This run uses the ASAP7 PDK with modified .lib files. The gates' delay, capacitance and power values were changed, so the results differ from those of the original ASAP7. The other PDK files (.lef, .gds, wire RC) are unchanged.

===== src/rtl/regfile_wr_arbiter_if.sv =====
// Write-port request/grant bundle between three requesters and the
// register-file write arbiter.
interface regfile_wr_arbiter_if #(
    parameter int DATA_W = 8,
    parameter int ADDR_W = 3
);
    localparam int NUM_REQ = 3;

    logic [NUM_REQ-1:0]        req;
    logic [NUM_REQ*ADDR_W-1:0] req_dst;
    logic [NUM_REQ*DATA_W-1:0] req_data;
    logic [NUM_REQ-1:0]        gnt;
    logic [ADDR_W-1:0]         wr_dst;
    logic                      wr_ld;
    logic [DATA_W-1:0]         wr_data;
    logic                      bad_dst;

    // Requester side: drives requests, observes grant and write port.
    modport master (
        output req, req_dst, req_data,
        input  gnt, wr_dst, wr_ld, wr_data, bad_dst
    );

    // Arbiter side.
    modport slave (
        input  req, req_dst, req_data,
        output gnt, wr_dst, wr_ld, wr_data, bad_dst
    );
endinterface


===== src/rtl/regfile_wr_arbiter.sv =====
// Round-robin arbiter for the single write port of the 7-entry register
// file. All outputs are registered; index 7 has no register behind it, so
// such a request is granted but flagged with bad_dst instead of writing.
module regfile_wr_arbiter #(
    parameter int DATA_W = 8,
    parameter int ADDR_W = 3
) (
    input  logic                 clk,
    input  logic                 rst,
    regfile_wr_arbiter_if.slave  bus
);
    localparam int NUM_REQ = 3;

    logic [1:0]         last;
    logic [NUM_REQ-1:0] eligible;
    logic               winFound;
    logic [1:0]         winIdx;
    logic [1:0]         cand;
    logic [ADDR_W-1:0]  dstArr  [NUM_REQ];
    logic [DATA_W-1:0]  dataArr [NUM_REQ];
    logic [ADDR_W-1:0]  winDst;
    logic [DATA_W-1:0]  winData;
    logic               badTarget;

    // Successor in the 0,1,2 ring.
    function automatic logic [1:0] nextIdx(input logic [1:0] cur);
        return (cur == 2'd2) ? 2'd0 : cur + 2'd1;
    endfunction

    for (genvar i = 0; i < NUM_REQ; i++) begin : gSlice
        assign dstArr[i]  = bus.req_dst[i*ADDR_W +: ADDR_W];
        assign dataArr[i] = bus.req_data[i*DATA_W +: DATA_W];
    end

    // A requester holding gnt this cycle is still presenting the request
    // being consumed, so it sits out this edge.
    assign eligible = bus.req & ~bus.gnt;

    // Search last+1, last+2, last+3 and take the first eligible index.
    always_comb begin
        winFound = 1'b0;
        winIdx   = 2'd0;
        cand     = last;
        for (int k = 0; k < NUM_REQ; k++) begin
            cand = nextIdx(cand);
            if (!winFound && eligible[cand]) begin
                winFound = 1'b1;
                winIdx   = cand;
            end
        end
    end

    assign winDst    = dstArr[winIdx];
    assign winData   = dataArr[winIdx];
    assign badTarget = &winDst;

    // Register the winner onto the write port; idle cycles keep dst/data.
    always_ff @(posedge clk) begin
        if (rst) begin
            bus.gnt     <= '0;
            bus.wr_ld   <= 1'b0;
            bus.bad_dst <= 1'b0;
            bus.wr_dst  <= '0;
            bus.wr_data <= '0;
            last        <= 2'd2;
        end else if (winFound) begin
            bus.gnt     <= {{(NUM_REQ-1){1'b0}}, 1'b1} << winIdx;
            bus.wr_dst  <= winDst;
            bus.wr_data <= winData;
            bus.wr_ld   <= ~badTarget;
            bus.bad_dst <= badTarget;
            last        <= winIdx;
        end else begin
            bus.gnt     <= '0;
            bus.wr_ld   <= 1'b0;
            bus.bad_dst <= 1'b0;
        end
    end
endmodule


===== src/flat_wrapper.sv =====
// flat-port wrapper written by rule: the top's interface ports become plain ports
module regfile_wr_arbiter_flat 
#(
    parameter int DATA_W = 8,
    parameter int ADDR_W = 3
)
  (clk, rst, bus_req, bus_req_dst, bus_req_data, bus_gnt, bus_wr_dst, bus_wr_ld, bus_wr_data, bus_bad_dst);
  regfile_wr_arbiter_if #(.DATA_W(DATA_W), .ADDR_W(ADDR_W)) bus_i ();
  input  logic clk;
  input  logic rst;
  input wire logic [$bits(bus_i.req)-1:0] bus_req;
  input wire logic [$bits(bus_i.req_dst)-1:0] bus_req_dst;
  input wire logic [$bits(bus_i.req_data)-1:0] bus_req_data;
  output wire logic [$bits(bus_i.gnt)-1:0] bus_gnt;
  output wire logic [$bits(bus_i.wr_dst)-1:0] bus_wr_dst;
  output wire logic [$bits(bus_i.wr_ld)-1:0] bus_wr_ld;
  output wire logic [$bits(bus_i.wr_data)-1:0] bus_wr_data;
  output wire logic [$bits(bus_i.bad_dst)-1:0] bus_bad_dst;
  assign bus_i.req = bus_req;
  assign bus_i.req_dst = bus_req_dst;
  assign bus_i.req_data = bus_req_data;
  assign bus_gnt = bus_i.gnt;
  assign bus_wr_dst = bus_i.wr_dst;
  assign bus_wr_ld = bus_i.wr_ld;
  assign bus_wr_data = bus_i.wr_data;
  assign bus_bad_dst = bus_i.bad_dst;
  regfile_wr_arbiter #(.DATA_W(DATA_W), .ADDR_W(ADDR_W)) u_core (.clk(clk), .rst(rst), .bus(bus_i));
endmodule

===== config.mk =====
export PLATFORM = asap7
export DESIGN_NAME = regfile_wr_arbiter_flat
export DESIGN_NICKNAME = d
export VERILOG_FILES = /design/src/rtl/regfile_wr_arbiter_if.sv /design/src/rtl/regfile_wr_arbiter.sv /design/src/flat_wrapper.sv
export SDC_FILE = /design/constraint.sdc
export NUM_CORES = 1
export LEC_CHECK = 0
export ABC_AREA = 1
export ABC_CLOCK_PERIOD_IN_PS = 555
export BUFFER_PORTS_ARGS = -buffer_cell BUFx2_ASAP7_75t_R
export CORE_MARGIN = 1.2
export CORE_UTILIZATION = 48
export CORNER = TC
export CTS_BUF_LIST = BUFx4_ASAP7_75t_R
export CTS_CLUSTER_SIZE = 25
export DETAILED_ROUTE_END_ITERATION = 10
export GPL_TIMING_DRIVEN = 1
export PLACE_DENSITY = 0.8
export SETUP_SLACK_MARGIN = 50.0
export SLEW_MARGIN = 20
export SYNTH_ARGS = -nofsm -noshare
export SYNTH_HDL_FRONTEND = slang
export SYNTH_SLANG_ARGS = --single-unit
export TC_NLDM_LIB_FILES = /design/modified/asap7sc7p5t_AO_RVT_TT_nldm_211120.lib /design/modified/asap7sc7p5t_INVBUF_RVT_TT_nldm_220122.lib /design/modified/asap7sc7p5t_OA_RVT_TT_nldm_211120.lib /design/modified/asap7sc7p5t_SIMPLE_RVT_TT_nldm_211120.lib /design/modified/asap7sc7p5t_SEQ_RVT_TT_nldm_220123.lib

===== constraint.sdc =====
# times in ps, capacitances in fF
create_clock -name clk -period 555 [get_ports clk]
set_input_delay 111 -clock clk [delete_from_list [all_inputs] [get_ports clk]]
set_output_delay 111 -clock clk [all_outputs]
set_load 1 [all_outputs]

===== asap7_excerpts/config.mk =====
# From asap7/config.mk (excerpt)
# The design's config.mk overrides what is set with ?=.
export DONT_USE_CELLS          = *x1p*_ASAP7* *xp*_ASAP7*
export DONT_USE_CELLS          += SDF* ICG*
export IO_PLACER_H             ?= M4
export IO_PLACER_V             ?= M5
export PLACE_DENSITY ?= 0.60
export MIN_ROUTING_LAYER       ?= M2
export MIN_CLK_ROUTING_LAYER   ?= M4
export MAX_ROUTING_LAYER       ?= M7

===== asap7_excerpts/tech.lef =====
# From asap7/lef/asap7_tech_1x_201209.lef (excerpt)
LAYER M2
  TYPE ROUTING ;
  DIRECTION HORIZONTAL ;
  WIDTH 0.018 ;
  PITCH 0.045 0.036 ;
END M2
LAYER M3
  TYPE ROUTING ;
  DIRECTION VERTICAL ;
  PITCH 0.036 ;
  WIDTH 0.018 ;
END M3
LAYER M4
  TYPE ROUTING ;
  DIRECTION HORIZONTAL ;
  PITCH 0.048 ;
  WIDTH 0.024 ;
END M4
LAYER M5
  TYPE ROUTING ;
  DIRECTION VERTICAL ;
  PITCH 0.048 ;
  WIDTH 0.024 ;
END M5
LAYER M6
  TYPE ROUTING ;
  DIRECTION HORIZONTAL ;
  PITCH 0.064 ;
  WIDTH 0.032 ;
END M6
LAYER M7
  TYPE ROUTING ;
  DIRECTION VERTICAL ;
  PITCH 0.064 ;
  WIDTH 0.032 ;
  TYPE ROUTING ;
  DIRECTION VERTICAL ;
END M7
# From asap7/lef/asap7sc7p5t_28_R_1x_220121a.lef (excerpt)
SITE asap7sc7p5t
  CLASS CORE ;
  SIZE 0.054 BY 0.270 ;
END asap7sc7p5t

===== asap7_excerpts/setRC.tcl =====
# From asap7/setRC.tcl (excerpt)
# kohm/um and fF/um, for estimates until the routed wires are extracted.
set_layer_rc -layer M2 -resistance 4.62311E-02 -capacitance 1.84542E-01
set_layer_rc -layer M3 -resistance 3.63251E-02 -capacitance 1.53955E-01
set_layer_rc -layer M4 -resistance 2.03083E-02 -capacitance 1.89434E-01
set_layer_rc -layer M5 -resistance 1.93005E-02 -capacitance 1.71593E-01
set_layer_rc -layer M6 -resistance 1.18619E-02 -capacitance 1.76146E-01
set_layer_rc -layer M7 -resistance 1.25311E-02 -capacitance 1.47030E-01
set_wire_rc -signal -resistance 3.23151E-02 -capacitance 1.73323E-01
set_wire_rc -clock -resistance 5.13971E-02 -capacitance 1.44549E-01

===== asap7_excerpts/modified/cells.lib =====
/* modified .lib (not the original values) */
/* Excerpt of the modified library that the flow read. It holds, for a selection of cell families,
   the type with the most instances after synthesis (run 1). It also covers part of the worst setup
   path after synthesis (run 1). Delay tables are given for some arcs of that path, cut to the rows
   and columns near its slews and loads. Further tables are examples, with their first few index
   points only. Units and nominal conditions, the same in each file, are given once. Other cells,
   attributes and tables are omitted. */
/* /design/modified/asap7sc7p5t_AO_RVT_TT_nldm_211120.lib (modified) */
library (asap7sc7p5t_AO_RVT_TT_nldm_211120) {
  delay_model : table_lookup;
  capacitive_load_unit (1,ff);
  leakage_power_unit : "1pW";
  time_unit : "1ps";
  voltage_unit : "1V";
  input_threshold_pct_fall : 50;
  input_threshold_pct_rise : 50;
  nom_voltage : 0.7;
  output_threshold_pct_fall : 50;
  output_threshold_pct_rise : 50;
  slew_lower_threshold_pct_fall : 10;
  slew_lower_threshold_pct_rise : 10;
  slew_upper_threshold_pct_fall : 90;
  slew_upper_threshold_pct_rise : 90;
  lu_table_template (delay_template_7x7_x1) {
    variable_1 : input_net_transition;
    variable_2 : total_output_net_capacitance;
  }
  power_lut_template (power_template_7x7_x1) {
    variable_1 : input_transition_time;
    variable_2 : total_output_net_capacitance;
  }
  cell (AOI21x1_ASAP7_75t_R) {
    area : 0.11664;
    leakage_power () {
      value : 123.15;
    }
    pin (Y) {
      direction : output;
      function : "(!A1 * !B) + (!A2 * !B)";
      timing () {
        related_pin : "A1";
        timing_sense : negative_unate;
        timing_type : combinational;
        cell_rise (delay_template_7x7_x1) {
          index_1 ("5, 10, 20");
          index_2 ("2.88, 5.76");
          values ( \
            "25.0467, 40.2982", \
            "26.8361, 42.1629", \
            "30.2701, 45.7436" \
          );
        }
      }
      internal_power () {
        related_pin : "B";
        when : "(!A1 * !A2)";
        rise_power (power_template_7x7_x1) {
          index_1 ("5, 10, 20");
          index_2 ("0.36, 0.72");
          values ( \
            "0.207999, 0.211235", \
            "0.203288, 0.207313", \
            "0.203073, 0.203023" \
          );
        }
      }
    }
    pin (A1) {
      direction : input;
      capacitance : 1.13477;
      rise_capacitance : 1.12081;
      fall_capacitance : 1.13477;
    }
    pin (A2) {
      direction : input;
      capacitance : 0.982555;
      rise_capacitance : 0.982555;
      fall_capacitance : 0.981714;
    }
    pin (B) {
      direction : input;
      capacitance : 1.15706;
      rise_capacitance : 1.15706;
      fall_capacitance : 1.15505;
    }
  }
}
/* /design/modified/asap7sc7p5t_INVBUF_RVT_TT_nldm_220122.lib (modified) */
library (asap7sc7p5t_INVBUF_RVT_TT_nldm_211120) {
  lu_table_template (delay_template_7x7_x1) {
    variable_1 : input_net_transition;
    variable_2 : total_output_net_capacitance;
  }
  cell (BUFx12f_ASAP7_75t_R) {
    area : 0.26244;
    leakage_power () {
      value : 1088.66;
    }
    pin (Y) {
      direction : output;
      function : "A";
      timing () {
        related_pin : "A";
        timing_sense : positive_unate;
        timing_type : combinational;
        cell_rise (delay_template_7x7_x1) {
          index_1 ("5, 10");
          index_2 ("5.76, 11.52, 23.04");
          values ( \
            "23.5386, 27.5516, 34.5214", \
            "26.2895, 30.2979, 37.2752" \
          );
        }
      }
    }
    pin (A) {
      direction : input;
      capacitance : 2.81146;
      rise_capacitance : 2.81146;
      fall_capacitance : 2.80969;
    }
  }
  cell (INVx1_ASAP7_75t_R) {
    area : 0.04374;
    leakage_power () {
      value : 33.2532;
    }
    pin (Y) {
      direction : output;
      function : "!A";
    }
    pin (A) {
      direction : input;
      capacitance : 0.626127;
      rise_capacitance : 0.626127;
      fall_capacitance : 0.625843;
    }
  }
  cell (INVx2_ASAP7_75t_R) {
    area : 0.05832;
    pin (Y) {
      direction : output;
      function : "!A";
      timing () {
        related_pin : "A";
        timing_sense : negative_unate;
        timing_type : combinational;
        cell_fall (delay_template_7x7_x1) {
          index_1 ("5, 10, 20");
          index_2 ("1.44, 2.88, 5.76");
          values ( \
            "8.18586, 11.6139, 18.3754", \
            "10.4529, 14.0703, 20.7482", \
            "13.721, 18.5577, 25.8926" \
          );
        }
      }
    }
    pin (A) {
      direction : input;
      capacitance : 1.20474;
      rise_capacitance : 1.20474;
      fall_capacitance : 1.20353;
    }
  }
}
/* /design/modified/asap7sc7p5t_OA_RVT_TT_nldm_211120.lib (modified) */
library (asap7sc7p5t_OA_RVT_TT_nldm_211120) {
  lu_table_template (delay_template_7x7_x1) {
    variable_1 : input_net_transition;
    variable_2 : total_output_net_capacitance;
  }
  cell (OA211x2_ASAP7_75t_R) {
    area : 0.11664;
    leakage_power () {
      value : 142.601;
    }
    pin (Y) {
      direction : output;
      function : "(A1 * B * C) + (A2 * B * C)";
      timing () {
        related_pin : "A1";
        timing_sense : positive_unate;
        timing_type : combinational;
        cell_rise (delay_template_7x7_x1) {
          index_1 ("5, 10, 20");
          index_2 ("1.44, 2.88");
          values ( \
            "43.7627, 50.7273", \
            "46.1066, 53.0799", \
            "51.2553, 58.2034" \
          );
        }
      }
    }
    pin (A1) {
      direction : input;
      capacitance : 0.707733;
      rise_capacitance : 0.700528;
      fall_capacitance : 0.707733;
    }
    pin (A2) {
      direction : input;
      capacitance : 0.749517;
      rise_capacitance : 0.749144;
      fall_capacitance : 0.749517;
    }
    pin (B) {
      direction : input;
      capacitance : 0.571027;
      rise_capacitance : 0.571027;
      fall_capacitance : 0.561946;
    }
    pin (C) {
      direction : input;
      capacitance : 0.586458;
      rise_capacitance : 0.586458;
      fall_capacitance : 0.573991;
    }
  }
}
/* /design/modified/asap7sc7p5t_SIMPLE_RVT_TT_nldm_211120.lib (modified) */
library (asap7sc7p5t_SIMPLE_RVT_TT_nldm_211120) {
  lu_table_template (delay_template_7x7_x1) {
    variable_1 : input_net_transition;
    variable_2 : total_output_net_capacitance;
  }
  power_lut_template (power_template_7x7_x1) {
    variable_1 : input_transition_time;
    variable_2 : total_output_net_capacitance;
  }
  cell (AND2x4_ASAP7_75t_R) {
    area : 0.1458;
    pin (Y) {
      direction : output;
      function : "(A * B)";
      timing () {
        related_pin : "B";
        timing_sense : positive_unate;
        timing_type : combinational;
        cell_rise (delay_template_7x7_x1) {
          index_1 ("40, 80, 160");
          index_2 ("2.88, 5.76");
          values ( \
            "36.1889, 40.8744", \
            "44.512, 49.2438", \
            "55.3418, 60.3311" \
          );
        }
      }
    }
    pin (A) {
      direction : input;
      capacitance : 1.25807;
      rise_capacitance : 1.25807;
      fall_capacitance : 1.23017;
    }
    pin (B) {
      direction : input;
      capacitance : 1.21329;
      rise_capacitance : 1.2121;
      fall_capacitance : 1.21329;
    }
  }
  cell (AND3x1_ASAP7_75t_R) {
    area : 0.08748;
    leakage_power () {
      value : 74.5624;
    }
    pin (Y) {
      direction : output;
      function : "(A * B * C)";
    }
    pin (A) {
      direction : input;
      capacitance : 0.725399;
      rise_capacitance : 0.724595;
      fall_capacitance : 0.725399;
    }
    pin (B) {
      direction : input;
      capacitance : 0.680208;
      rise_capacitance : 0.680208;
      fall_capacitance : 0.665554;
    }
    pin (C) {
      direction : input;
      capacitance : 0.679317;
      rise_capacitance : 0.679317;
      fall_capacitance : 0.663311;
    }
  }
  cell (NAND2x1_ASAP7_75t_R) {
    area : 0.08748;
    leakage_power () {
      value : 84.849;
    }
    pin (Y) {
      direction : output;
      function : "(!A) + (!B)";
      timing () {
        related_pin : "B";
        timing_sense : negative_unate;
        timing_type : combinational;
        cell_rise (delay_template_7x7_x1) {
          index_1 ("40, 80, 160");
          index_2 ("2.88, 5.76, 11.52");
          values ( \
            "44.2316, 61.888, 95.6107", \
            "60.2153, 82.7061, 117.496", \
            "82.9132, 114.137, 160.209" \
          );
        }
      }
      internal_power () {
        related_pin : "B";
        rise_power (power_template_7x7_x1) {
          index_1 ("5, 10, 20");
          index_2 ("0.72, 1.44");
          values ( \
            "0.155116, 0.161286", \
            "0.149014, 0.153848", \
            "0.142977, 0.146655" \
          );
        }
      }
    }
    pin (A) {
      direction : input;
      capacitance : 1.01989;
      rise_capacitance : 1.01989;
      fall_capacitance : 0.98259;
    }
    pin (B) {
      direction : input;
      capacitance : 1.02004;
      rise_capacitance : 1.01851;
      fall_capacitance : 1.02004;
    }
  }
  cell (NOR2x1_ASAP7_75t_R) {
    area : 0.08748;
    leakage_power () {
      value : 51.6996;
    }
    pin (Y) {
      direction : output;
      function : "(!A * !B)";
      timing () {
        related_pin : "B";
        timing_sense : negative_unate;
        timing_type : combinational;
        cell_rise (delay_template_7x7_x1) {
          index_1 ("20, 40");
          index_2 ("0.72, 1.44");
          values ( \
            "17.3118, 22.3135", \
            "22.1026, 28.7836" \
          );
        }
      }
    }
    pin (A) {
      direction : input;
      capacitance : 1.06144;
      rise_capacitance : 1.02157;
      fall_capacitance : 1.06144;
    }
    pin (B) {
      direction : input;
      capacitance : 1.07821;
      rise_capacitance : 1.07821;
      fall_capacitance : 1.07559;
    }
  }
  cell (OR3x1_ASAP7_75t_R) {
    area : 0.08748;
    leakage_power () {
      value : 95.8229;
    }
    pin (Y) {
      direction : output;
      function : "(A) + (B) + (C)";
    }
    pin (A) {
      direction : input;
      capacitance : 0.67432;
      rise_capacitance : 0.67432;
      fall_capacitance : 0.67193;
    }
    pin (B) {
      direction : input;
      capacitance : 0.630491;
      rise_capacitance : 0.617587;
      fall_capacitance : 0.630491;
    }
    pin (C) {
      direction : input;
      capacitance : 0.630817;
      rise_capacitance : 0.616709;
      fall_capacitance : 0.630817;
    }
  }
  cell (OR3x2_ASAP7_75t_R) {
    area : 0.10206;
    pin (Y) {
      direction : output;
      function : "(A) + (B) + (C)";
      timing () {
        related_pin : "C";
        timing_sense : positive_unate;
        timing_type : combinational;
        cell_fall (delay_template_7x7_x1) {
          index_1 ("20, 40, 80");
          index_2 ("2.88, 5.76");
          values ( \
            "52.5124, 60.7326", \
            "57.3246, 65.5253", \
            "64.996, 73.4613" \
          );
        }
      }
    }
    pin (A) {
      direction : input;
      capacitance : 0.674264;
      rise_capacitance : 0.674264;
      fall_capacitance : 0.673417;
    }
    pin (B) {
      direction : input;
      capacitance : 0.628268;
      rise_capacitance : 0.615305;
      fall_capacitance : 0.628268;
    }
    pin (C) {
      direction : input;
      capacitance : 0.661736;
      rise_capacitance : 0.64854;
      fall_capacitance : 0.661736;
    }
  }
}
/* /design/modified/asap7sc7p5t_SEQ_RVT_TT_nldm_220123.lib (modified) */
library (asap7sc7p5t_SEQ_RVT_TT_nldm_220123) {
  lu_table_template (delay_template_7x7) {
    variable_1 : input_net_transition;
    variable_2 : total_output_net_capacitance;
  }
  power_lut_template (passive_power_template_7x1) {
    variable_1 : input_transition_time;
  }
  cell (DFFHQNx1_ASAP7_75t_R) {
    area : 0.2916;
    leakage_power () {
      value : 156.221;
    }
    pin (QN) {
      direction : output;
      function : "IQN";
      timing () {
        related_pin : "CLK";
        timing_sense : non_unate;
        timing_type : rising_edge;
        cell_fall (delay_template_7x7) {
          index_1 ("5, 10, 20");
          index_2 ("2.88, 5.76");
          values ( \
            "107.28, 129.896", \
            "110.443, 133.06", \
            "116.397, 139.019" \
          );
        }
      }
    }
    pin (CLK) {
      direction : input;
      capacitance : 0.474736;
      rise_capacitance : 0.474467;
      fall_capacitance : 0.474736;
      internal_power () {
        when : "(!D * !QN)";
        fall_power (passive_power_template_7x1) {
          index_1 ("5, 10");
          values ( \
            "0.407424, 0.404988" \
          );
        }
      }
    }
    pin (D) {
      direction : input;
      capacitance : 0.558822;
      rise_capacitance : 0.558822;
      fall_capacitance : 0.555706;
    }
    ff (IQN,IQNN) {
      clocked_on : "CLK";
      next_state : "!D";
    }
  }
}

The following results are with the modified .lib, not the original.
After elaboration in Yosys (flattened, before gate mapping)
Index checks and enable logic that the tools add are counted.

storage, ports and cells
  logic and storage cells = 49
  output and inout port bits = 16
  input port bits = 38
  flip-flop bits (word level) = 18

operators by class
  reduce and logical (&&, ||, !) cells = 6
  order comparisons = 4
  bitwise logic cells = 5
  shift-type cells = 1
  equal/unequal tests = 3
  multiplexer cells = 21
  add/sub/neg operators = 3

operators by type and width
  cell                                                                   count
  8-bit binary-select mux with 2-bit select                              1
  8-bit 2-to-1 mux                                                       2
  2-bit 2-to-1 mux                                                       6
  2-bit by 3-bit < comparator with 1-bit output (second input constant)  3
  2-bit by 1-bit adder with 2-bit output (second input constant)         3
  1-bit binary-select mux with 2-bit select                              3
  3-bit binary-select mux with 2-bit select                              1
  2-bit == test (second input constant)                                  3
  1-bit 2-to-1 mux                                                       6
  3-bit 2-to-1 mux                                                       2
  3-bit bitwise AND                                                      1
  3-bit >= comparator (second input constant)                            1
  2-bit inverter with 3-bit output                                       1
  3-bit inverter                                                         1
  3-bit AND reduction                                                    1
  1-bit by 2-bit << shifter with 3-bit output (first input constant)     1
  1-bit logical AND                                                      2
  1-bit zero test                                                        2
  1-bit inverter                                                         2
  2-bit OR reduction                                                     1

Longest topological paths before layout
Gate-level depths: netlist (run 1).

  word-level depth = 17
  mapped depth = 12
  gate-level depth less buffers = 12

Worst setup path before layout (run 1)
OpenSTA, ideal clock, no wires.

  path type = flip-flop to flip-flop
  start point = register u_core.last[1]
  end point = register u_core.bus.bad_dst (netlist name)
  arrival time = 501.0 ps
  setup time = 38.7 ps
  required time = 516.3 ps
  cell stages (with the launch flop) = 12
  slack = 15.3 ps
  clock period less this slack = 539.7 ps
  path buffers = 0
  cell sequence = DFFHQNx1 -> NAND2x1 -> NOR2x2 -> NOR2x2 -> NAND2x2 -> OR3x2 -> NAND2x2 -> AND2x4 -> INVx2 -> AOI21x1 -> NAND2x1 -> NOR2x1

on the way
  cells in the longest elaborated chain, start to end = 16
  elaborated cells between the ends (all ways) = 32
  those cells by class = add/sub: 3; eq/ne: 3; mux: 18; bitwise: 2; reduce/logical: 6

ends and longest elaborated chain
  element                                                                                          line                      source
  start, declared                                                                                  regfile_wr_arbiter.sv:14  logic [1:0] last;
  start signal, assigned                                                                           regfile_wr_arbiter.sv:72  last <= winIdx;
  2-bit by 1-bit adder with 2-bit output or 2-bit == test (tied branches)                          regfile_wr_arbiter.sv:27  return (cur == 2'd2) ? 2'd0 : cur + 2'd1;
  2-bit 2-to-1 mux (*)                                                                             regfile_wr_arbiter.sv:27
  parallel branches: the longest is 14 deep, another holds 2-bit by 1-bit adder with 2-bit output  --

Every way passes the cells marked *. The select of a mux whose other input is x is not followed.
A chain may end at the register's enable or synchronous reset.

Final worst setup path (run 1)
  start point = register u_core.last[1]
  end point = register u_core.bus.bad_dst (netlist name)

on the way
  cells in the longest elaborated chain, start to end = 16
  elaborated cells between the ends (all ways) = 32
  those cells by class = add/sub: 3; eq/ne: 3; mux: 18; bitwise: 2; reduce/logical: 6

ends and longest elaborated chain
  element                                                                                          line
  2-bit by 1-bit adder with 2-bit output or 2-bit == test (tied branches)                          regfile_wr_arbiter.sv:27
  2-bit 2-to-1 mux (*)                                                                             regfile_wr_arbiter.sv:27
  parallel branches: the longest is 14 deep, another holds 2-bit by 1-bit adder with 2-bit output  --

Marks and branches as above.

Cells and area after synthesis (run 1), for the excerpt's cell types
instances and area
  library cell      count  area of all instances (um^2)
  INVx1             29     1.268
  NAND2x1           20     1.750
  AOI21x1           19     2.216
  DFFHQNx1          18     5.249
  NOR2x1            17     1.487
  AND3x1            10     0.875
  INVx2             5      0.292
  AND2x4            2      0.292
  OR3x1             2      0.175
  BUFx12f           1      0.262
  OA211x2           1      0.117
  OR3x2             1      0.102
  other types (18)  55     6.809
  all cells         180    20.893

Slew, load and delay along the worst setup path after synthesis (run 1)
OpenSTA, ideal clock, no wires.

launch
  path type = flip-flop to flip-flop
  clock arrival at the launching flip-flop = 0.0 ps

arc by arc
  library cell  arc        edge in and out  input slew (ps)  fanout  load (fF)  cell delay (ps)  output arrival (ps)
  DFFHQNx1      CLK to QN  rise to fall     0.0              3       3.67       110.3            110.3
  NAND2x1       B to Y     fall to rise     72.7             3       4.07       66.3             176.5
  NOR2x2        A to Y     rise to fall     80.1             4       5.16       50.7             227.3
  NOR2x2        B to Y     fall to rise     53.9             1       2.10       27.8             255.1
  NAND2x2       B to Y     rise to fall     34.4             3       2.35       21.7             276.8
  OR3x2         C to Y     fall to fall     25.0             4       5.38       60.8             337.6
  NAND2x2       A to Y     fall to rise     35.1             9       5.86       45.1             382.7
  AND2x4        B to Y     rise to rise     62.0             1       1.20       38.0             420.7
  INVx2         A to Y     rise to fall     12.5             1       1.13       10.4             431.1
  AOI21x1       A1 to Y    fall to rise     10.1             3       3.12       28.1             459.3
  NAND2x1       B to Y     rise to fall     52.0             1       1.08       23.7             483.0
  NOR2x1        B to Y     fall to rise     28.4             1       0.56       18.0             501.0

at the end point
  arrival time = 501.0 ps
  required time = 516.3 ps
  slack = 15.3 ps

The following results are with the modified .lib, not the original.
==> results.sh, run 1 <==
export IMPL_cts_max_path_buffers=2
export IMPL_htreeDepth=1
export IMPL_power_density_nw_per_um2=11200
export IMPL_layout_drive_gt1_share_pct=50.8
export IMPL_rows=23
export IMPL_ioPinCount=54
export IMPL_grt_max_degree=11
export IMPL_vias_per_cell=5.68
export IMPL_whs_endpoint="u_core.bus.wr_data[0]"
export IMPL_hold_viol=0
export IMPL_routabilityCongestion=0.511
export IMPL_cts_buffers_inserted=3
export IMPL_reg2reg_from="u_core.last[1]"
export IMPL_die_height_um=9.00
export IMPL_synth_area_leaders="DFFHQNx1 (25%), AOI21x1 (11%), NAND2x1 (8.4%), NAND2x2 (7.7%), NOR2x1 (7.1%)"
export IMPL_synthToLayoutAreaGrowth_pct=40.2
export IMPL_cp_slowest_cell="DFFHQNx1"
export IMPL_avgSynthCellArea_um2=0.116
export IMPL_worstRegToRegCells=12
export IMPL_clkLatencyLatePin_ps=81
export IMPL_nets=296
export IMPL_placedCellCount=296
export IMPL_synth_seq_cells=18
export IMPL_drt_initial_drc_count=19
export IMPL_setup_violations=0
export IMPL_grt_pass1_vias=1633
export IMPL_start_util_pct=51.5
export IMPL_path_max_fanout=4
export IMPL_mostFrequentLayoutCells="BUFx2 (53), INVx1 (27), AOI21x1 (19)"
export IMPL_fin_hold_ws_ps=53.3
export IMPL_worst_r2r_setup_slack_ps=14
export IMPL_max_freq_mhz=1850
export IMPL_final_common_cell="BUFx2"
export IMPL_r2r_end="u_core.bus.bad_dst"
export IMPL_dieWidth_um=9.00
export IMPL_p_leak_nw=25.4
export IMPL_fin_crit_sh_pct=97.4
export IMPL_slew_viol_final=0
export IMPL_peakVddDrop_mv=4.02
export IMPL_required_ps=634
export IMPL_overflow=0
export IMPL_syn_cell_area_um2=20.9
export IMPL_outcome="completed"
export IMPL_maxCapViolations=0
export IMPL_hpwl_um=364
export IMPL_cp_top_family="simple AND/OR/NAND/NOR gates"
export IMPL_finalCriticalPeriod_ps=541
export IMPL_start_kind="flop"
export IMPL_grt_pass1_wl_um=713
export IMPL_syn_inst=180
export IMPL_synth_fp_nets=218
export IMPL_yosysSeqAreaShare_pct=25.1
export IMPL_hp_start="bus_req_data[16]"
export IMPL_design_die_area_um2=80.9
export IMPL_crit_top_cell="NOR2x2"
export IMPL_hp_class="in -> reg"
export IMPL_crit_type="reg -> reg"
export IMPL_ys_types=30
export IMPL_clkTransAtPathRegs_ps=31
export IMPL_path_buf_inv=3
export IMPL_synth_top_area_share_pct=25.1
export IMPL_synth_top_area_cell="DFFHQNx1"
export IMPL_wirelength_um=451
export IMPL_n_antenna_cell=0
export IMPL_cts_tree="done"
export IMPL_cts_sinks=18
export IMPL_stdcell_count=302
export IMPL_coreArea_um2=40.6
export IMPL_clock_root_buffer="BUFx4"
export IMPL_arrival_ps=619
export IMPL_slew_headroom_pct=72.1
export IMPL_yosys_warnings=1
export IMPL_whs_path_depth=3
export IMPL_place_area_um2=27.6
export IMPL_cpPeakStageDelay_ps=115
export IMPL_drt_pass1_iter_count=3
export IMPL_rsz0062_at_grt="yes"
export IMPL_path_cells="BUFx3 > NAND2x2 > NOR2x2 > BUFx6f > NOR3x2 > AND4x1 > NOR2x2 > BUFx6f > NOR2x2 > AOI21x1 > NAND2x1 > NOR2x1"
export IMPL_drc_errors=0
export IMPL_design_area_um2=29.3
export IMPL_via_count=1714
export IMPL_antenna_left=0
export IMPL_tightest_slew_ps=89.4
export IMPL_finalClockSkew_ps=2.52
export IMPL_routedWlPerCell_um=1.49
export IMPL_worstSetupEndpointType="flop"
export IMPL_numPortBuffers=53
export IMPL_grt_usage_pct=6.80
==> flip-flops by register name (all words and copies together) (netlist names) <==
| signal | flops |
|---|---|
| u_core.bus.bad_dst | 1 |
| u_core.bus.wr_ld | 1 |
| u_core.bus.wr_data | 8 |
| u_core.bus.wr_dst | 3 |
| u_core.last | 2 |
| u_core.bus.gnt | 3 |
==> worst reg2reg max path, stage delays in order (launching register included) <==
cell and delay, ps:
DFFHQNx1 115, BUFx3 53, NAND2x2 36, NOR2x2 39, BUFx6f 47, NOR3x2 23
AND4x1 54, NOR2x2 37, BUFx6f 46, NOR2x2 16, AOI21x1 21, NAND2x1 32
NOR2x1 19
==> final cells by class <==
class | instances | area [um2]
clock buffer | 3 | 0.306
fill | 219 | 11.3
inverter | 35 | 1.68
multi-input combinational | 123 | 14.2
sequential | 18 | 5.25
tap | 46 | 1.34
timing repair buffer | 77 | 6.49
==> cells by family after synthesis <==
family | after synthesis | synth area share (%)
simple gates | 82 | 41.2
compound gates | 40 | 22.5
buf+inv | 40 | 11.2
flops | 18 | 25.1
==> worst max-delay path by stage <==
stage | start | endpoint | cells past startpoint
finish | u_core.last[1] | u_core.bus.bad_dst | 12
CTS | u_core.last[1] | u_core.bus.bad_dst | 13
floorplan | u_core.last[1] | u_core.bus.bad_dst | 11
global route | u_core.last[1] | u_core.bus.bad_dst | 12
detailed placement | u_core.last[1] | u_core.bus.wr_data[0] | 11
global placement | u_core.last[1] | u_core.bus.wr_data[2] | 11
==> metal layers <==
layer	GRT usage [%]	wire (um)	vias to the layer above
M6	0	0	0
M5	2.23	16	0
M7	0	0	-
M1	-	-	728
M2	15.1	179	856
M3	12.1	197	108
M4	3.96	58	22
==> repair_timing <==
| action | CTS | global route |
|---|---|---|
| pin swaps | 5 | 8 |
| setup buffers | 1 | 1 |
| endpoints found under the setup margin | 17 | 17 |
| gates cloned | 0 | 1 |
| gates resized for setup | 4 | 17 |
| hold buffers | 0 | 0 |
==> power by group <==
group	internal (mW)	switching [mW]	total (mW)
combinational	0.0987	0.156	0.254
clock	0.00811	0.0113	0.0194
sequential	0.0472	0.00755	0.0548
total	0.154	0.174	0.328
==> synthesized netlist by cell type <==
| master | count |
|---|---|
| INVx1 | 29 |
| NAND2x1 | 20 |
| AOI21x1 | 19 |
| DFFHQNx1 | 18 |
| NOR2x1 | 17 |
| NAND2x2 | 11 |
| AND3x1 | 10 |
| AO21x1 | 9 |
| AOI22x1 | 9 |
| AND2x2 | 6 |
| NOR2x2 | 6 |
| INVx2 | 5 |
| AND2x4 | 2 |
| NOR3x1 | 2 |
| OR3x1 | 2 |
| AND4x1 | 1 |
| AND5x1 | 1 |
| AO21x2 | 1 |
| AOI211x1 | 1 |
| BUFx12f | 1 |
| BUFx2 | 1 |
| BUFx3 | 1 |
| BUFx4f | 1 |
| BUFx6f | 1 |
| INVx4 | 1 |
| NAND3x1 | 1 |
| OA211x2 | 1 |
| OR3x2 | 1 |
| OR4x1 | 1 |
| OR5x1 | 1 |
==> stage by stage <==
step	setup WS (ps)	TNS [ps]	util (%)	total power, mW
6_report	14.2	0	72.2	0.328
5_1_grt	-4.05	-21.2	72.2	0.345
4_1_cts	13.7	0	69.5	0.313
3_5_place_dp	-1.38	-6.37	67.9	0.287
3_3_place_gp	1.56	0	67.9	0.286
2_1_floorplan	20.3	0	-	0.233
Note: power is estimated with default switching activity, not from simulation.
==> inputs of run 2 (changes only) <==
Settings changed: CORE_MARGIN 1.2 to 1.
The following results are with the modified .lib, not the original.
==> run 2 against run 1 <==
  * Die area is 8.7% lower
  * Power is 1.9% higher
  * Combinational power grew 2%
  * Fmax shrank 2.0%
  * Final area up 1.3%
  * Clock skew up 1.3 ps
  * Worst setup slack worse by 11 ps
  * Routed wire length decreased by 4.0%
  * First-iteration DRC count is 11% lower
  * Via count up 0.47%
  * Critical path type unchanged
==> results.sh, run 2 (synthesis results as in run 1) <==
export IMPL_outcome="completed"
export IMPL_coreArea_um2=42.3
export IMPL_reg_largest_list="u_core.bus.wr_data: 8 flops, u_core.bus.gnt: 3 flops, u_core.bus.wr_dst: 3 flops"
export IMPL_fin_tns_setup_ps=0
export IMPL_fillerInstances=207
export IMPL_maxCapViolations=0
export IMPL_layout_drive_gt1_share_pct=50.0
export IMPL_postLayoutCoreUtil_pct=70.1
export IMPL_die_height_um=8.60
export IMPL_start_kind="flop"
export IMPL_power_share_clock_pct=6.2
export IMPL_combPwrFrac_pct=77.5
export IMPL_start_util_pct=49.3
export IMPL_cts_buffers_inserted=3
export IMPL_cts_tree="done"
export IMPL_p_leak_nw=25.4
export IMPL_rows=24
export IMPL_crit_type="reg -> reg"
export IMPL_overflow=0
export IMPL_clkTransAtPathRegs_ps=32
export IMPL_p_seq_share_pct=16.3
export IMPL_antenna_left=0
export IMPL_power_density_nw_per_um2=11300
export IMPL_placedCellCount=291
export IMPL_cts_hold_buf=0
export IMPL_total_power_mw=0.335
export IMPL_synthToLayoutAreaGrowth_pct=42.1
export IMPL_htreeDepth=1
export IMPL_switching_share_pct=54.0
export IMPL_drt_initial_drc_count=17
export IMPL_slew_headroom_pct=71.6
export IMPL_routabilityCongestion=0.511
export IMPL_clock_root_buffer="BUFx4"
export IMPL_fin_crit_sh_pct=99.5
export IMPL_numPortBuffers=53
export IMPL_finalClockSkew_ps=3.79
export IMPL_peakVddDrop_mv=2.62
export IMPL_power_switching_mw=0.181
export IMPL_n_antenna_cell=0
export IMPL_ioPinCount=54
export IMPL_grt_pass1_vias=1689
export IMPL_rsz0062_at_grt="yes"
export IMPL_cts_max_path_buffers=2
export IMPL_largest_reg_flops=8
export IMPL_hp_class="in -> reg"
export IMPL_arrival_ps=612
export IMPL_grt_usage_pct=7.01
export IMPL_cts_sinks=18
export IMPL_final_common_cell="BUFx2"
export IMPL_clkLatencyLatePin_ps=83
export IMPL_hpwl_um=339
export IMPL_wirelength_um=433
export IMPL_finalCriticalPeriod_ps=552
export IMPL_drt_pass1_iter_count=2
export IMPL_routedWlPerCell_um=1.42
export IMPL_setup_violations=0
export IMPL_grt_pass1_wl_um=687
export IMPL_path_max_fanout=5
export IMPL_largest_register="u_core.bus.wr_data"
export IMPL_drc_errors=0
export IMPL_design_die_area_um2=73.9
export IMPL_internal_power_mw=0.154
export IMPL_required_ps=615
export IMPL_tightest_slew_ps=90.8
export IMPL_grt_max_degree=14
export IMPL_hold_viol=0
export IMPL_max_freq_mhz=1810
export IMPL_vias_per_cell=5.63
export IMPL_worstSetupEndpointType="flop"
export IMPL_via_count=1722
export IMPL_mostFrequentLayoutCells="BUFx2 (53), INVx1 (28), AOI21x1 (19)"
export IMPL_nets=297
export IMPL_slew_viol_final=0
export IMPL_stdcell_count=306
export IMPL_dieWidth_um=8.60
==> run 2: repair_timing <==
action / 4_1_cts / 5_1_grt
cloned: 1 / 2
setup endpoints to repair: 17 / 18
resized for setup: 7 / 22
pin swaps: 25 / 15
setup buffers: 6 / 2
hold endpoints to repair: 0 / 0
==> run 2: critical path, stage by stage (launching register included) <==
cell and delay, ps:
DFFHQNx1 126, NAND2x1 73, NOR2x1 47, BUFx3 47, AOI211x1 28, AND4x2 66, NOR2x2 39, NOR2x2 46
NAND2x1 33, NAND2x2 22
==> run 2: final timing paths <==
path	cells past startpoint	slack, ps	endpoint	startpoint
worst max-delay path	9	3	u_core.bus.wr_data[5]	u_core.last[1]
worst min-delay path	3	52	u_core.bus.wr_data[0]	bus_req_data[16]
worst max register to register	9	3	u_core.bus.wr_data[5]	u_core.last[1]
worst min register to register	3	119	u_core.bus.wr_dst[0]	u_core.bus.wr_dst[0]
==> run 2: power by group through the flow <==
| stage | Sequential, mW | Combinational (mW) | Clock (mW) |
|---|---|---|---|
| floorplan | 0.0561 | 0.177 | 0 |
| global placement | 0.0561 | 0.219 | 0 |
| detailed placement | 0.0561 | 0.220 | 0 |
| CTS | 0.0547 | 0.237 | 0.0210 |
| global route | 0.0553 | 0.272 | 0.0219 |
| finish | 0.0546 | 0.259 | 0.0206 |
==> run 2: metrics by stage <==
step	setup slack, ps	hold slack (ps)	cell area, um2
floorplan	20.3	119	20.9
detailed placement	-15.5	118	27.0
finish	2.96	51.5	29.7
global route	-16.8	49.2	29.7
CTS	3.53	51.0	28.4
global placement	-6.48	119	27.0
==> run 2: layer usage <==
| metal | GRT usage (%) | wire [um] | share of wire, % | up-vias |
|---|---|---|---|---|
| M4 | 3.68 | 53 | 12 | 24 |
| M7 | 0 | 0 | 0 | - |
| M6 | 0 | 0 | 0 | 0 |
| M1 | - | - | - | 734 |
| M3 | 13.4 | 206 | 48 | 110 |
| M2 | 14.3 | 153 | 35 | 854 |
| M5 | 2.70 | 19 | 4.4 | 0 |
==> run 2: area by class of cell <==
cell class | count | area [um2] | area share, %
Sequential cell | 18 | 5.25 | 17.7
Clock inverter | 1 | 0.0583 | 0.196
Tap cell | 48 | 1.40 | 4.72
Multi-Input combinational cell | 125 | 14.5 | 48.8
Clock buffer | 3 | 0.306 | 1.03
Timing Repair Buffer | 76 | 6.49 | 21.9
Inverter | 35 | 1.71 | 5.75
